==> config.mk <==
export PLATFORM = asap7
export DESIGN_NAME = pipe_addsub_seg_flat
export DESIGN_NICKNAME = d
export VERILOG_FILES = /design/src/rtl/pipe_addsub_seg_if.sv /design/src/rtl/pipe_addsub_seg.sv /design/src/flat_wrapper.sv
export SDC_FILE = /design/constraint.sdc
export NUM_CORES = 1
export LEC_CHECK = 0
export BUFFER_PORTS_ARGS = -buffer_cell BUFx2_ASAP7_75t_R
export CORE_ASPECT_RATIO = 1.4
export CORE_MARGIN = 3
export CORE_UTILIZATION = 50
export CORNER = BC
export CTS_CLUSTER_DIAMETER = 50
export CTS_CLUSTER_SIZE = 20
export DETAILED_ROUTE_END_ITERATION = 10
export GPL_TIMING_DRIVEN = 0
export PLACE_DENSITY = 0.7
export SLEW_MARGIN = 30
export SYNTH_ARGS = -nofsm -noshare
export SYNTH_HDL_FRONTEND = slang
export SYNTH_SLANG_ARGS = --single-unit
export TNS_END_PERCENT = 5
==> constraint.sdc <==
# times in ps, capacitances in fF
create_clock -name clk -period 260 [get_ports clk]
set_input_delay 39 -clock clk [delete_from_list [all_inputs] [get_ports clk]]
set_output_delay 39 -clock clk [all_outputs]
set_load 1 [all_outputs]
==> src/rtl/pipe_addsub_seg_if.sv <==
// Operand/result stream bundle for the segmented pipelined adder/subtractor.
interface pipe_addsub_seg_if #(
    parameter int unsigned WIDTH = 16
);
    // Operand side
    logic             in_valid;
    logic             in_ready;
    logic [WIDTH-1:0] a;
    logic [WIDTH-1:0] b;
    logic             sub;
    logic             cin;

    // Result side
    logic             out_valid;
    logic             out_ready;
    logic [WIDTH-1:0] sum;
    logic             cout;
    logic             ovf;

    // Producer of operands / consumer of results
    modport master (
        output in_valid, a, b, sub, cin, out_ready,
        input  in_ready, out_valid, sum, cout, ovf
    );

    // The arithmetic unit itself
    modport slave (
        input  in_valid, a, b, sub, cin, out_ready,
        output in_ready, out_valid, sum, cout, ovf
    );
endinterface

==> src/rtl/pipe_addsub_seg.sv <==
// Pipelined adder/subtractor: one SEG_W-bit ripple segment resolved per stage,
// carry registered between stages, global-stall valid/ready stream handshake.
module pipe_addsub_seg #(
    parameter int unsigned WIDTH = 16,
    parameter int unsigned SEG_W = 4
) (
    input  logic             clk,
    input  logic             rst_n,
    pipe_addsub_seg_if.slave bus
);
    localparam int unsigned STAGES = WIDTH / SEG_W;
    localparam int unsigned LAST   = STAGES - 1;

    typedef logic [WIDTH-1:0] word_t;
    typedef logic [SEG_W:0]   seg_t;

    // Reject geometries that cannot be split into whole segments
    if (SEG_W == 0 || WIDTH < SEG_W || (WIDTH % SEG_W) != 0) begin : g_bad_params
        $error("pipe_addsub_seg: WIDTH must be a non-zero multiple of SEG_W");
    end

    // Per-stage slot: valid, A, mapped B', partial sum so far, carry into next segment
    logic [STAGES-1:0] valid_q, valid_d;
    logic [STAGES-1:0] carry_q, carry_d;
    word_t             a_q  [STAGES];
    word_t             a_d  [STAGES];
    word_t             bp_q [STAGES];
    word_t             bp_d [STAGES];
    word_t             s_q  [STAGES];
    word_t             s_d  [STAGES];
    logic              ovf_q, ovf_d;

    logic              adv_c;
    word_t             in_a_c;
    word_t             in_bp_c;
    logic              in_c0_c;
    logic [WIDTH:0]    seg_c;

    // Resolve segment k of fa + fb + fc and merge it into partial sum fs; returns {carry, sum}
    function automatic logic [WIDTH:0] seg_add(
        input word_t       fa,
        input word_t       fb,
        input word_t       fs,
        input logic        fc,
        input int unsigned k
    );
        seg_t  r;
        word_t s;
        r = seg_t'(fa[k*SEG_W +: SEG_W]) + seg_t'(fb[k*SEG_W +: SEG_W]) + seg_t'(fc);
        s = fs;
        s[k*SEG_W +: SEG_W] = r[SEG_W-1:0];
        return {r[SEG_W], s};
    endfunction

    // Operand mapping: subtraction is A + ~B + ~borrow; idle slots load zeros so no X reaches the output
    always_comb begin
        in_a_c  = bus.in_valid ? bus.a : '0;
        in_bp_c = '0;
        if (bus.in_valid) begin
            in_bp_c = bus.sub ? ~bus.b : bus.b;
        end
        in_c0_c = bus.in_valid & (bus.sub ^ bus.cin);
    end

    // Global advance and next state of every stage; whole pipe holds when the result is stalled
    always_comb begin
        adv_c   = ~rst_n | bus.out_ready | ~valid_q[LAST];
        valid_d = valid_q;
        carry_d = carry_q;
        a_d     = a_q;
        bp_d    = bp_q;
        s_d     = s_q;
        seg_c   = '0;
        if (adv_c) begin
            seg_c      = seg_add(in_a_c, in_bp_c, '0, in_c0_c, 0);
            valid_d[0] = bus.in_valid;
            a_d[0]     = in_a_c;
            bp_d[0]    = in_bp_c;
            s_d[0]     = seg_c[WIDTH-1:0];
            carry_d[0] = seg_c[WIDTH];
            for (int unsigned k = 1; k < STAGES; k++) begin
                seg_c      = seg_add(a_q[k-1], bp_q[k-1], s_q[k-1], carry_q[k-1], k);
                valid_d[k] = valid_q[k-1];
                a_d[k]     = a_q[k-1];
                bp_d[k]    = bp_q[k-1];
                s_d[k]     = seg_c[WIDTH-1:0];
                carry_d[k] = seg_c[WIDTH];
            end
        end
        // Signed overflow of A + B' + c0, evaluated as the slot enters the output stage
        ovf_d = (a_d[LAST][WIDTH-1] == bp_d[LAST][WIDTH-1]) &
                (s_d[LAST][WIDTH-1] != a_d[LAST][WIDTH-1]);
    end

    // Stage registers with synchronous active-low reset; in-flight work is discarded
    always_ff @(posedge clk) begin
        if (!rst_n) begin
            valid_q <= '0;
            carry_q <= '0;
            ovf_q   <= 1'b0;
            for (int unsigned k = 0; k < STAGES; k++) begin
                a_q[k]  <= '0;
                bp_q[k] <= '0;
                s_q[k]  <= '0;
            end
        end else begin
            valid_q <= valid_d;
            carry_q <= carry_d;
            ovf_q   <= ovf_d;
            a_q     <= a_d;
            bp_q    <= bp_d;
            s_q     <= s_d;
        end
    end

    assign bus.in_ready  = adv_c;
    assign bus.out_valid = valid_q[LAST];
    assign bus.sum       = s_q[LAST];
    assign bus.cout      = carry_q[LAST];
    assign bus.ovf       = ovf_q;
endmodule

==> src/flat_wrapper.sv <==
// flat-port wrapper written by rule: the top's interface ports become plain ports
module pipe_addsub_seg_flat 
#(
    parameter int unsigned WIDTH = 16,
    parameter int unsigned SEG_W = 4
)
  (clk, rst_n, bus_in_valid, bus_a, bus_b, bus_sub, bus_cin, bus_out_ready, bus_in_ready, bus_out_valid, bus_sum, bus_cout, bus_ovf);
  pipe_addsub_seg_if #(.WIDTH(WIDTH)) bus_i ();
  input  logic clk;
  input  logic rst_n;
  input wire logic [$bits(bus_i.in_valid)-1:0] bus_in_valid;
  input wire logic [$bits(bus_i.a)-1:0] bus_a;
  input wire logic [$bits(bus_i.b)-1:0] bus_b;
  input wire logic [$bits(bus_i.sub)-1:0] bus_sub;
  input wire logic [$bits(bus_i.cin)-1:0] bus_cin;
  input wire logic [$bits(bus_i.out_ready)-1:0] bus_out_ready;
  output wire logic [$bits(bus_i.in_ready)-1:0] bus_in_ready;
  output wire logic [$bits(bus_i.out_valid)-1:0] bus_out_valid;
  output wire logic [$bits(bus_i.sum)-1:0] bus_sum;
  output wire logic [$bits(bus_i.cout)-1:0] bus_cout;
  output wire logic [$bits(bus_i.ovf)-1:0] bus_ovf;
  assign bus_i.in_valid = bus_in_valid;
  assign bus_i.a = bus_a;
  assign bus_i.b = bus_b;
  assign bus_i.sub = bus_sub;
  assign bus_i.cin = bus_cin;
  assign bus_i.out_ready = bus_out_ready;
  assign bus_in_ready = bus_i.in_ready;
  assign bus_out_valid = bus_i.out_valid;
  assign bus_sum = bus_i.sum;
  assign bus_cout = bus_i.cout;
  assign bus_ovf = bus_i.ovf;
  pipe_addsub_seg #(.WIDTH(WIDTH), .SEG_W(SEG_W)) u_core (.clk(clk), .rst_n(rst_n), .bus(bus_i));
endmodule
## Yosys cells after proc, flatten, opt, wreduce, memory -nomap -nowiden

Index checks and enable logic that the tools add are counted.
W data, S select, Z words.

- Output and inout bits: 20
- Input port bits: 38
- Logic and storage cells: 42
- Register bits: 177

- Add/sub/neg operators: 8
- Eq/ne operators: 2
- Bitwise gates (word level): 8
- Muxes and demuxes: 6

Operators with widths:

| kind | number |
|---|---|
| $mux W16 | 6 |
| $add A4 B4 Y5 | 4 |
| $add A5 B1 Y5 | 4 |
| $not A16 Y16 | 1 |
| $and A1 B1 Y1 | 2 |
| $not A1 Y1 | 2 |
| $or A1 B1 Y1 | 2 |
| $eq A1 B1 Y1 | 1 |
| $ne A1 B1 Y1 | 1 |
| $xor A1 B1 Y1 | 1 |

## Depth between registers and ports, before layout

Gate-level depths: netlist of run 1.

- Depth after elaboration: 6
- Mapped depth: 10
- Mapped depth without buffers: 10

## Least setup slack after synthesis of run 1

No wires, ideal clock.

- Path kind: register to register
- Start: reg u_core.bp_q[28] in the netlist's numbering
- End: reg u_core.ovf_q (netlist: u_core.bus.ovf)
- Clock period less this slack: 215.4 ps
- Stages on the path, launching flop included: 10
- Setup time: 15.4 ps
- Required time: 244.6 ps
- Path buffers: 0
- Path slack: 44.6 ps
- Arrival: 200.0 ps
- Path through: DFFHQNx1 -> INVx1 -> FAx1 -> MAJx2 -> MAJx2 -> INVx1 -> FAx1 -> AO21x1 -> NOR2x1 -> AO32x1

- Word-level cells in the longest chain between the ends: 5

Ends and longest elaborated chain:

| element | line | source |
|---|---|---|
| from (decl) | pipe_addsub_seg.sv:27 | `word_t bp_q [STAGES];` |
| from (signal assigned) | pipe_addsub_seg.sv:111 | `bp_q <= bp_d;` |
| $add A4 B4 Y5 | pipe_addsub_seg.sv:49 | `r = seg_t'(fa[k*SEG_W +: SEG_W]) + seg_t'(fb[k*SEG_W +: SEG_W]) + seg_t'(fc);` |
| $add A5 B1 Y5 | pipe_addsub_seg.sv:49 |  |
| $mux W16 | pipe_addsub_seg.sv:74 | `if (adv_c) begin` |
| $ne A1 B1 Y1 | pipe_addsub_seg.sv:92 | `(s_d[LAST][WIDTH-1] != a_d[LAST][WIDTH-1]);` |
| $and A1 B1 Y1 | pipe_addsub_seg.sv:91 | `ovf_d = (a_d[LAST][WIDTH-1] == bp_d[LAST][WIDTH-1]) &` |
| to (signal assigned) | pipe_addsub_seg.sv:109 | `ovf_q <= ovf_d;` |
| to (decl) | pipe_addsub_seg.sv:31 | `logic ovf_q, ovf_d;` |

Every way passes these cells.
A chain may end at the register's enable or synchronous reset.

## Worst setup path after layout of run 1

- Start: reg u_core.valid_q[3]
- End: out bus_in_ready

- Word-level cells in the longest chain between the ends: 2

Ends and longest elaborated chain:

| element | line | source |
|---|---|---|
| from (decl) | pipe_addsub_seg.sv:23 | `logic [STAGES-1:0] valid_q, valid_d;` |
| from (signal assigned) | pipe_addsub_seg.sv:107 | `valid_q <= valid_d;` |
| $not A1 Y1 | pipe_addsub_seg.sv:67 | `adv_c = ~rst_n \| bus.out_ready \| ~valid_q[LAST];` |
| $or A1 B1 Y1 | pipe_addsub_seg.sv:67 |  |
| to (decl) | flat_wrapper.sv:17 | `output wire logic [$bits(bus_i.in_ready)-1:0] bus_in_ready;` |

Every way passes these cells.

==> results of run 1 <==
[path summary, 6_finish.rpt]
check	from	to	slack, ps	cells past startpoint
min	rst_n	u_core.a_q[15]	9	2
min reg2reg	u_core.valid_q[2]	u_core.valid_q[3]	45	2
max reg2reg	u_core.bp_q[28]	u_core.bus.ovf	34	9
max	u_core.valid_q[3]	bus_in_ready	22	6
[routing by layer]
metal,share of wire,up-vias,global-route usage
M7,0,-,0
M6,0,0,0
M5,0.035,0,0.01429
M4,0.12,32,0.02783
M3,0.49,180,0.1031
M2,0.36,2248,0.09550
M1,-,1728,-
[flip-flops by register name, indices dropped and copies added, names as in the netlist]
register / count
u_core.a_q: 25
u_core.bp_q: 25
u_core.bus.ovf: 1
u_core.bus.sum: 16
u_core.carry_q: 4
u_core.s_q: 24
u_core.valid_q: 4
[report_power, final]
group          switching [mW]  total (mW)  internal [mW]
logic                  0.0728       0.165         0.0918
clock network           0.193       0.361          0.168
registers              0.0151       0.621          0.606
total                   0.281        1.15          0.866
[cells by family after synthesis]
family / count (synthesis) / share of synthesized area
adder cells (fa/ha/maj): 14 / 0.03918
AND/OR/NAND/NOR: 134 / 0.1784
flip-flops: 99 / 0.4286
buffers and inverters: 138 / 0.1167
XOR/XNOR: 22 / 0.05281
AO/OA/AOI/OAI: 105 / 0.1844
[final cells by class]
cell class | instances | area (um2) | share of cell area
flip-flops and latches | 99 | 28.87 | 0.3792
well taps | 98 | 2.858 | 0.03753
repair buffers | 55 | 4.010 | 0.05266
inverters | 88 | 3.951 | 0.05190
plain buffers | 50 | 3.907 | 0.05132
clock buffers | 14 | 1.735 | 0.02279
clock inverters | 2 | 0.1750 | 0.002298
multi-input cells | 275 | 30.63 | 0.4023
[placed cells by master, fill, tap and decap left out, types with 2 or more instances in the layout]
cell and instances:
AND2x2 24, AND3x1 15, AND4x1 2, AO21x1 9, AO221x1 2, AO22x1 4
AO32x1 2, BUFx2 99, BUFx3 5, BUFx4 9, BUFx4f 3, BUFx6f 2
DFFHQNx1 99, FAx1 11, INVx1 84, INVx2 2, INVx3 2, MAJx2 3
NAND2x1 74, NOR2x1 11, OA211x2 65, OA21x2 11, OAI22x1 9, OR2x2 3
XNOR2x2 14, XOR2x2 6
[critical path: cells and delay by family (launching register included)]
family / cells / cell delay, ps
buffers and inverters: 5 / 80
flip-flops: 1 / 40
AND/OR/NAND/NOR: 1 / 23
[through the flow]
stage | setup slack (ps) | std cells | power [mW]
after global routing | 13.33 | 681 | 1.173
after CTS | 22.23 | 681 | 1.152
after floorplan | 44.64 | 512 | 0.7774
after detailed placement | 34.72 | 665 | 0.8103
after global placement | 35.21 | 665 | 0.8074
final | 22.35 | 681 | 1.147
==> key figures, run 1 <==
Global routing
  – Vias in the first global route: 4152
  – Grt ovf: 0
  – Global-route wire length before repair: 2005 um
  – GR Util All Layers: 0.04962
  – Pin count of the biggest net entering global routing: 16

Setup path
  – CP Capture Type: output pin
  – Critical path data arrival time: 199 ps
  – Critical path class: reg -> out
  – Crit path required time: 221 ps
  – Most common cell on crit path: BUFx3
  – CP max-delay cell: DFFHQNx1
  – Cells along the critical path: INVx2 > AND3x4 > INVx4 > BUFx3 > BUFx3 > BUFx2
  – Worst path max stage delay: 40 ps
  – Worst-path fanout max: 10
  – Worst setup SP type: flip-flop

Status
  – Status: complete, no violations

Floorplan
  – Starting Density: 0.5209
  – FP Rows: 49
  – Die height: 19.73 um
  – Die width: 15.81 um
  – Die area: 312.0 um2
  – Ports: 58
  – Core area: 129.3 um2

Yosys
  – Top-count cell post-synth: DFFHQNx1
  – Synth area leaders: DFFHQNx1 43%, OA211x2 11%, NAND2x1 9.6%
  – Syn Std Cell Area: 67.36 um2
  – Avg Cell Area, Syn: 0.1316 um2
  – Yosys top cell area share: 0.4286
  – Main flop type after synthesis: DFFHQNx1
  – Synth cell count leaders: 99 x DFFHQNx1, 84 x INVx1, 74 x NAND2x1, 65 x OA211x2, 42 x BUFx2
  – Net Count, Synth: 561
  – Async SR Flop Fraction: 0
  – Cell variety after synth: 36
  – Number of synthesized register bits: 99
  – Post-synthesis sequential area ratio: 0.4286
  – Mapped Cells: 512
  – Ys Warns: 1
  – Area leader, netlist: DFFHQNx1

CTS
  – H-Tree Depth: 3
  – CTS tree: built
  – Hold Buf Count CTS: 0
  – Clock latency on the worst-skew pair: 49 ps
  – Post-CTS setup buffer count: 0
  – Clock root cell: BUFx4
  – CTS buffer count: 9
  – CTS resizes: 0
  – Clock transition at path regs: 22 ps
  – Clk buf depth: 2
  – Clk sinks: 99

Pwr
  – Pleak: 51.01 nW
  – Peak supply drop: 4805 uV
  – PwrDens: 15070 mW/mm2

Detailed routing
  – Via count: 4188
  – Via/cell ratio: 6.150
  – Drt first pass iters: 4
  – WL per Instance: 1.860 um
  – Remaining antenna violation count: 0
  – DRT iter0 DRCs: 78
  – M3 WL: 618 um
  – WL M2: 455 um
  – Total Wirelength: 1267 um
  – M4 WL: 149 um
  – DR DRC count: 0

Cells and area
  – Design Area, Final: 76.14 um2
  – Fillcell total: 736
  – Final Core Density: 0.5888
  – Layout area overhead: 13.03%
  – ANT cells: 0
  – Share of cells above drive strength 1: 0.4374
  – Nets: 627

Worst hold path
  – Hold Crit Class: in -> reg

STA
  – Clk_skew: 3.989 ps
  – RSZ-0062 raised after global routing: no
  – Max_slew headroom: 0.8490
  – Hold WS: 8.933 ps
  – Final worst-path cycle share: 0.9140
  – Hold Violations, Final: 0
  – TNS Setup: 0 ps
  – Setup violators final: 0
  – Final slew viol count: 0
  – Tightest Pin Transition: 48.33 ps
  – Final min period: 237.7 ps
  – Max Freq: 4208 MHz

Placed design
  – Buffers added on ports: 55
  – Detail Placement HPWL: 1019 um
  – Placer congestion estimate: 0.5238
  – Post-DP Area: 74.23 um2

Job
  – Max Cap Viol: 0
Note: power is estimated with default switching activity, not from simulation.
==> inputs of run 2 (changes only) <==
--- a/config.mk
+++ b/config.mk
@@ -8,13 +8,13 @@
 export BUFFER_PORTS_ARGS = -buffer_cell BUFx2_ASAP7_75t_R
 export CORE_ASPECT_RATIO = 1.4
 export CORE_MARGIN = 3
-export CORE_UTILIZATION = 50
+export CORE_UTILIZATION = 45
 export CORNER = BC
 export CTS_CLUSTER_DIAMETER = 50
 export CTS_CLUSTER_SIZE = 20
 export DETAILED_ROUTE_END_ITERATION = 10
 export GPL_TIMING_DRIVEN = 0
-export PLACE_DENSITY = 0.7
+export PLACE_DENSITY = 0.65
 export SLEW_MARGIN = 30
 export SYNTH_ARGS = -nofsm -noshare
 export SYNTH_HDL_FRONTEND = slang
==> run 2 against run 1 <==
- die area increased by 7.3%
- flip-flop and latch count unchanged
- hold slack got worse by 2.4 ps
- wire length increased by 0.71%
==> key figures, run 2 (synthesis results as in run 1) <==
Pwr
  – Peak supply drop: 3920 uV (-18%)
  – PwrDens: 14630 mW/mm2 (-2.9%)
  – Clock power share: 0.294 (-0.021)
  – Seq pwr share: 0.559 (+0.017)
  – Switching power: 0.2792 mW (-0.73%)
  – Pleak: 50.74 nW (-0.52%)
  – P_int: 0.8329 mW (-3.8%)
  – Gate power share: 0.148 (+0.004)
  – Sw frac: 0.2511 (+0.005831)

Detailed routing
  – Total Wirelength: 1276 um (+0.71%)
  – Via/cell ratio: 6.074 (-1.2%)
  – Remaining antenna violation count: 0 (unchanged)
  – Drt first pass iters: 4 (unchanged)
  – DRT iter0 DRCs: 86 (+10%)
  – Via count: 4167 (-0.50%)
  – DR DRC count: 0 (unchanged)
  – WL per Instance: 1.860 um (about the same)

Setup path
  – Critical path data arrival time: 200 ps (about the same)
  – Crit path required time: 221 ps (about the same)
  – Worst path max stage delay: 40 ps (about the same)
  – Worst-path fanout max: 10 (unchanged)
  – Cells along the critical path: INVx2 > AND3x4 > INVx4 > BUFx3 > BUFx3 > BUFx2
  – Buffers plus inverters on the worst setup path: 5 (unchanged)
  – Worst setup SP type: flip-flop
  – Crit path max-delay family: buffers and inverters
  – Most common cell on crit path: BUFx3
  – CP Capture Type: output pin
  – Critical path class: reg -> out
  – CP max-delay cell: DFFHQNx1

Cells and area
  – Biggest regs: u_core.a_q (25), u_core.bp_q (25), u_core.s_q (24)
  – Nets: 627 (unchanged)
  – Most frequent cells in the layout: 99 x DFFHQNx1, 97 x BUFx2, 84 x INVx1
  – Fin cells: 686 (+0.73%)
  – Most common cell after layout, fill and taps aside: DFFHQNx1
  – Design Area, Final: 76.03 um2 (-0.13%)
  – Layout area overhead: 12.88%
  – Share of cells above drive strength 1: 0.4364 (-0.0009667)
  – ANT cells: 0 (unchanged)

Global routing
  – Pin count of the biggest net entering global routing: 16 (unchanged)
  – Grt ovf: 0 (unchanged)
  – GR Util All Layers: 0.04677 (-0.002851)
  – Vias in the first global route: 4025 (-3.1%)
  – Global-route wire length before repair: 2004 um (about the same)

STA
  – Max_slew headroom: 0.8427 (-0.006271)
  – RSZ-0062 raised after global routing: no
  – Max Freq: 4188 MHz (-0.48%)
  – Final worst-path cycle share: 0.9185 (+0.004423)
  – Clk_skew: 4.277 ps (+0.2889 ps)
  – Final min period: 238.8 ps (+1.150 ps)
  – Final WS setup: 21.20 ps (-1.150 ps)
  – TNS Setup: 0 ps (unchanged)
  – Hold Violations, Final: 0 (unchanged)
  – Tightest Pin Transition: 50.34 ps (+2.007 ps)
  – Final slew viol count: 0 (unchanged)
  – Setup violators final: 0 (unchanged)

Placed design
  – Detail Placement HPWL: 1020 um (about the same)
  – Dpl ws: 33.11 ps (-1.602 ps)
  – Post-DP Area: 74.40 um2 (+0.24%)
  – Buffers added on ports: 55 (unchanged)
  – Placer congestion estimate: 0.5206 (-0.61%)
  – Cell Count Post-Placement: 671 (+0.90%)

Job
  – Max Cap Viol: 0 (unchanged)

CTS
  – Post-CTS setup buffer count: 0 (unchanged)
  – H-Tree Depth: 3 (unchanged)
  – Clk sinks: 99 (unchanged)
  – CTS buffer count: 9 (unchanged)
  – Clk buf depth: 2 (unchanged)
  – Clock root cell: BUFx4
  – CTS resizes: 0 (unchanged)
  – Clock latency on the worst-skew pair: 49 ps (about the same)
  – Clock transition at path regs: 22 ps (about the same)
  – Hold Buf Count CTS: 0 (unchanged)
  – CTS tree: built

Floorplan
  – FP Rows: 52 (+6.1%)
  – Ports: 58 (unchanged)
  – Die area: 334.6 um2 (+7.3%)
  – Starting Density: 0.4652 (-0.05575)
  – Die height: 20.48 um (+3.8%)
  – Core area: 144.8 um2 (+12%)
  – Die width: 16.34 um (+3.4%)

Worst hold path
  – Hold Crit Class: in -> reg

Status
  – Status: complete, no violations
[run 2: changes by cell type in the layout (fill, tap and decap cells not counted), sizes merged]
cell  change
BUF       -2
INV       +1
[run 2: cell type report]
| class | count | area [um2] |
|---|---|---|
| fillers | 832 | 68.77 |
| multi-input cells | 275 | 30.63 |
| flip-flops and latches | 99 | 28.87 |
| repair buffers | 55 | 4.010 |
| inverters | 88 | 3.951 |
| plain buffers | 50 | 3.907 |
| well taps | 104 | 3.033 |
| clock buffers | 12 | 1.385 |
| clock inverters | 3 | 0.2479 |
[run 2: through the flow]
step	power [mW]	util	hold slack, ps
after detailed placement	0.8102	0.5138	45.11
after global placement	0.8078	0.5138	45.21
after global routing	1.141	0.5251	5.327
final	1.112	0.5251	6.488
after CTS	1.118	0.5251	4.976
after floorplan	0.7774	-	43.66
[run 2: worst paths after layout]
check                    startpoint                end  slack (ps)  cells past startpoint
hold / removal                rst_n     u_core.a_q[15]           6                      2
hold reg to reg   u_core.valid_q[2]  u_core.valid_q[3]          45                      2
setup / recovery  u_core.valid_q[3]       bus_in_ready          21                      6
setup reg to reg    u_core.bp_q[28]     u_core.bus.ovf          32                      9
[run 2: worst reg2reg max path: cells and delay by family (launching register included)]
| kind | cells | stage delay, ps |
|---|---|---|
| AND/OR/NAND/NOR | 1 | 10 |
| adder cells (fa/ha/maj) | 4 | 103 |
| flip-flops | 1 | 43 |
| AO/OA/AOI/OAI | 2 | 42 |
| buffers and inverters | 2 | 20 |
[run 2: layer usage]
layer,routed length [um],global-route usage,vias up
M3,615,0.09544,161
M4,140,0.02403,35
M2,462,0.09082,2242
M5,58,0.01724,0
M1,-,-,1729
M6,0,0,0
M7,0,0,-
[run 2: power groups by stage]
stage | Clock (mW) | Combinational, mW | Sequential [mW]
floorplan | 0 | 0.134 | 0.643
global placement | 0 | 0.163 | 0.644
detailed placement | 0 | 0.166 | 0.644
CTS | 0.331 | 0.166 | 0.622
global route | 0.345 | 0.173 | 0.623
finish | 0.326 | 0.164 | 0.621
==> inputs of run 3 (changes only) <==
--- a/config.mk
+++ b/config.mk
@@ -6,7 +6,7 @@
 export NUM_CORES = 1
 export LEC_CHECK = 0
 export BUFFER_PORTS_ARGS = -buffer_cell BUFx2_ASAP7_75t_R
-export CORE_ASPECT_RATIO = 1.4
+export CORE_ASPECT_RATIO = 1.1
 export CORE_MARGIN = 3
 export CORE_UTILIZATION = 45
 export CORNER = BC
==> run 3 against run 2 <==
- first-iteration DRC count decreased by 17%
- largest cell class unchanged
- clock-buffer cell count increased by 1
- wire length down 1.1%
- critical path type unchanged
- final cell count fell by 1.6%
- sequential power barely moved
- largest power group unchanged
- clock skew fell by 0.58 ps
- flip-flop and latch count unchanged
- sequential share of layout area down 0.21 points
- final area rose by 0.56%
- global-route usage barely moved
==> key figures, run 3 (synthesis results as in run 1) <==
Status
  – Status: complete, no violations

Job
  – Max Cap Viol: 0 (unchanged)

STA
  – Max_slew headroom: 0.8459 (+0.003161)
  – RSZ-0062 raised after global routing: no
  – Final worst-path cycle share: 0.9207 (+0.002195)
  – Tightest Pin Transition: 49.33 ps (-1.011 ps)
  – Clk_skew: 3.693 ps (-0.5844 ps)
  – Final min period: 239.4 ps (+0.5707 ps)
  – Final WS setup: 20.63 ps (-0.5707 ps)
  – TNS Setup: 0 ps (unchanged)
  – Max Freq: 4178 MHz (-0.24%)
  – Final slew viol count: 0 (unchanged)
  – Setup violators final: 0 (unchanged)
  – Hold Violations, Final: 0 (unchanged)

Detailed routing
  – Drt first pass iters: 3 (-1)
  – DRT iter0 DRCs: 71 (-17%)
  – WL per Instance: 1.870 um (+0.51%)
  – M3 WL: 571 um (-7.2%)
  – M4 WL: 142 um (+1.4%)
  – Total Wirelength: 1262 um (-1.1%)
  – WL M2: 486 um (+5.2%)
  – Remaining antenna violation count: 0 (unchanged)
  – Via count: 4204 (+0.89%)
  – Via/cell ratio: 6.228 (+2.5%)
  – DR DRC count: 0 (unchanged)

Placed design
  – Detail Placement HPWL: 1005 um (-1.5%)
  – Placer congestion estimate: 0.5336 (+2.5%)
  – Dpl ws: 31.62 ps (-1.493 ps)
  – Buffers added on ports: 55 (unchanged)

Cells and area
  – ANT cells: 0 (unchanged)
  – Area occupied by multi-input gates: 30.63 um2 (unchanged)
  – Share of cells above drive strength 1: 0.4374 (+0.0009667)
  – Reg area: 28.87 um2 (unchanged)
  – Most common cell after layout, fill and taps aside: DFFHQNx1
  – Most frequent cells in the layout: 99 x DFFHQNx1, 97 x BUFx2, 84 x INVx1
  – Fillcell total: 773 (-7.1%)
  – Layout area overhead: 13.51%
  – Nets: 627 (unchanged)
  – Biggest regs: u_core.a_q (25), u_core.bp_q (25), u_core.s_q (24)

Global routing
  – GR Util All Layers: 0.04638 (-0.0003882)
  – Global-route wire length before repair: 1968 um (-1.8%)
  – Pin count of the biggest net entering global routing: 17 (+1)
  – Vias in the first global route: 3934 (-2.3%)
  – Grt ovf: 0 (unchanged)

Pwr
  – Pleak: 51.35 nW (+1.2%)
  – P_int: 0.9009 mW (+8.2%)
  – Seq pwr share: 0.522 (-0.037)
  – PwrDens: 15570 mW/mm2 (+6.4%)
  – Gate power share: 0.138 (-0.010)
  – Switching power: 0.2892 mW (+3.6%)
  – Sw frac: 0.2430 (-0.008082)
  – Clock power share: 0.340 (+0.046)
  – Peak supply drop: 4072 uV (+3.9%)

Floorplan
  – Die height: 18.83 um (-8.0%)
  – Ports: 58 (unchanged)
  – Starting Density: 0.4671 (+0.001977)
  – FP Rows: 46 (-12%)
  – Die area: 332.7 um2 (-0.57%)
  – Core area: 144.2 um2 (-0.42%)
  – Die width: 17.67 um (+8.1%)

CTS
  – CTS buffer count: 9 (unchanged)
  – Clk buf depth: 2 (unchanged)
  – Post-CTS setup buffer count: 0 (unchanged)
  – Clk sinks: 99 (unchanged)
  – CTS resizes: 0 (unchanged)
  – Clock latency on the worst-skew pair: 49 ps (about the same)
  – Clock root cell: BUFx4
  – Hold Buf Count CTS: 0 (unchanged)
  – H-Tree Depth: 3 (unchanged)
  – Clock transition at path regs: 22 ps (about the same)
  – CTS tree: built

Setup path
  – Worst setup SP type: flip-flop
  – Critical path data arrival time: 200 ps (about the same)
  – Worst-path fanout max: 10 (unchanged)
  – Critical path class: reg -> out
  – Crit path required time: 221 ps (about the same)
  – CP Capture Type: output pin

Worst hold path
  – Hold Crit Class: in -> reg
==> run 3: cell count changes in the layout (fill, tap and decap cells not counted), sizes merged <==
cell / change
BUF: +1
CKINVDC: +1
INV: -1
==> run 3: critical path: stages, from the launching register on <==
cell and delay [ps]:
DFFHQNx1 41, INVx2 9, AND3x4 23, INVx4 11, BUFx3 22, BUFx3 22, BUFx2 18
==> run 3: routing by layer <==
layer  share of wire  global-route usage  vias up
M1                 -                   -     1728
M2              0.39             0.09383     2264
M3              0.45             0.08771      174
M4              0.11             0.02566       38
M5             0.049             0.02007        0
M6                 0                   0        0
M7                 0                   0        -
==> run 3: through the flow <==
| step | power, mW | instances | util | instance area, um2 | hold slack, ps |
|---|---|---|---|---|---|
| final | 1.190 | 675 | 0.5302 | 76.46 | 6.396 |
| after CTS | 1.194 | 675 | 0.5302 | 76.46 | 4.462 |
| after detailed placement | 0.8100 | 659 | 0.5135 | 74.05 | 45.05 |
| after global routing | 1.217 | 675 | 0.5302 | 76.46 | 4.094 |
| after global placement | 0.8081 | 659 | 0.5135 | 74.05 | 44.97 |
| after floorplan | 0.7774 | 512 | - | 67.36 | 43.66 |
==> run 3: power groups by stage <==
stage	clock network [mW]	registers [mW]	logic [mW]
finish	0.404	0.621	0.164
global route	0.421	0.623	0.173
CTS	0.407	0.622	0.166
detailed placement	0	0.645	0.165
global placement	0	0.644	0.164
floorplan	0	0.643	0.134
==> run 3: final cells by class <==
type                       instances  area share
sequential                        99      0.3776
buffer                            50     0.05111
multi-input combinational        275      0.4006
clock buffer                      13     0.02536
inverter                          88     0.05168
tap                               92     0.03509
timing repair buffer              55     0.05244
clock inverter                     3    0.006102
==> run 3: path summary, 6_finish.rpt <==
path	startpoint	slack (ps)	end	depth (start not counted)
worst max-delay path	u_core.valid_q[3]	21	bus_in_ready	6
worst min-delay path	rst_n	6	u_core.a_q[15]	2
worst max register to register	u_core.bp_q[28]	35	u_core.bus.ovf	9
worst min register to register	u_core.valid_q[2]	45	u_core.valid_q[3]	2
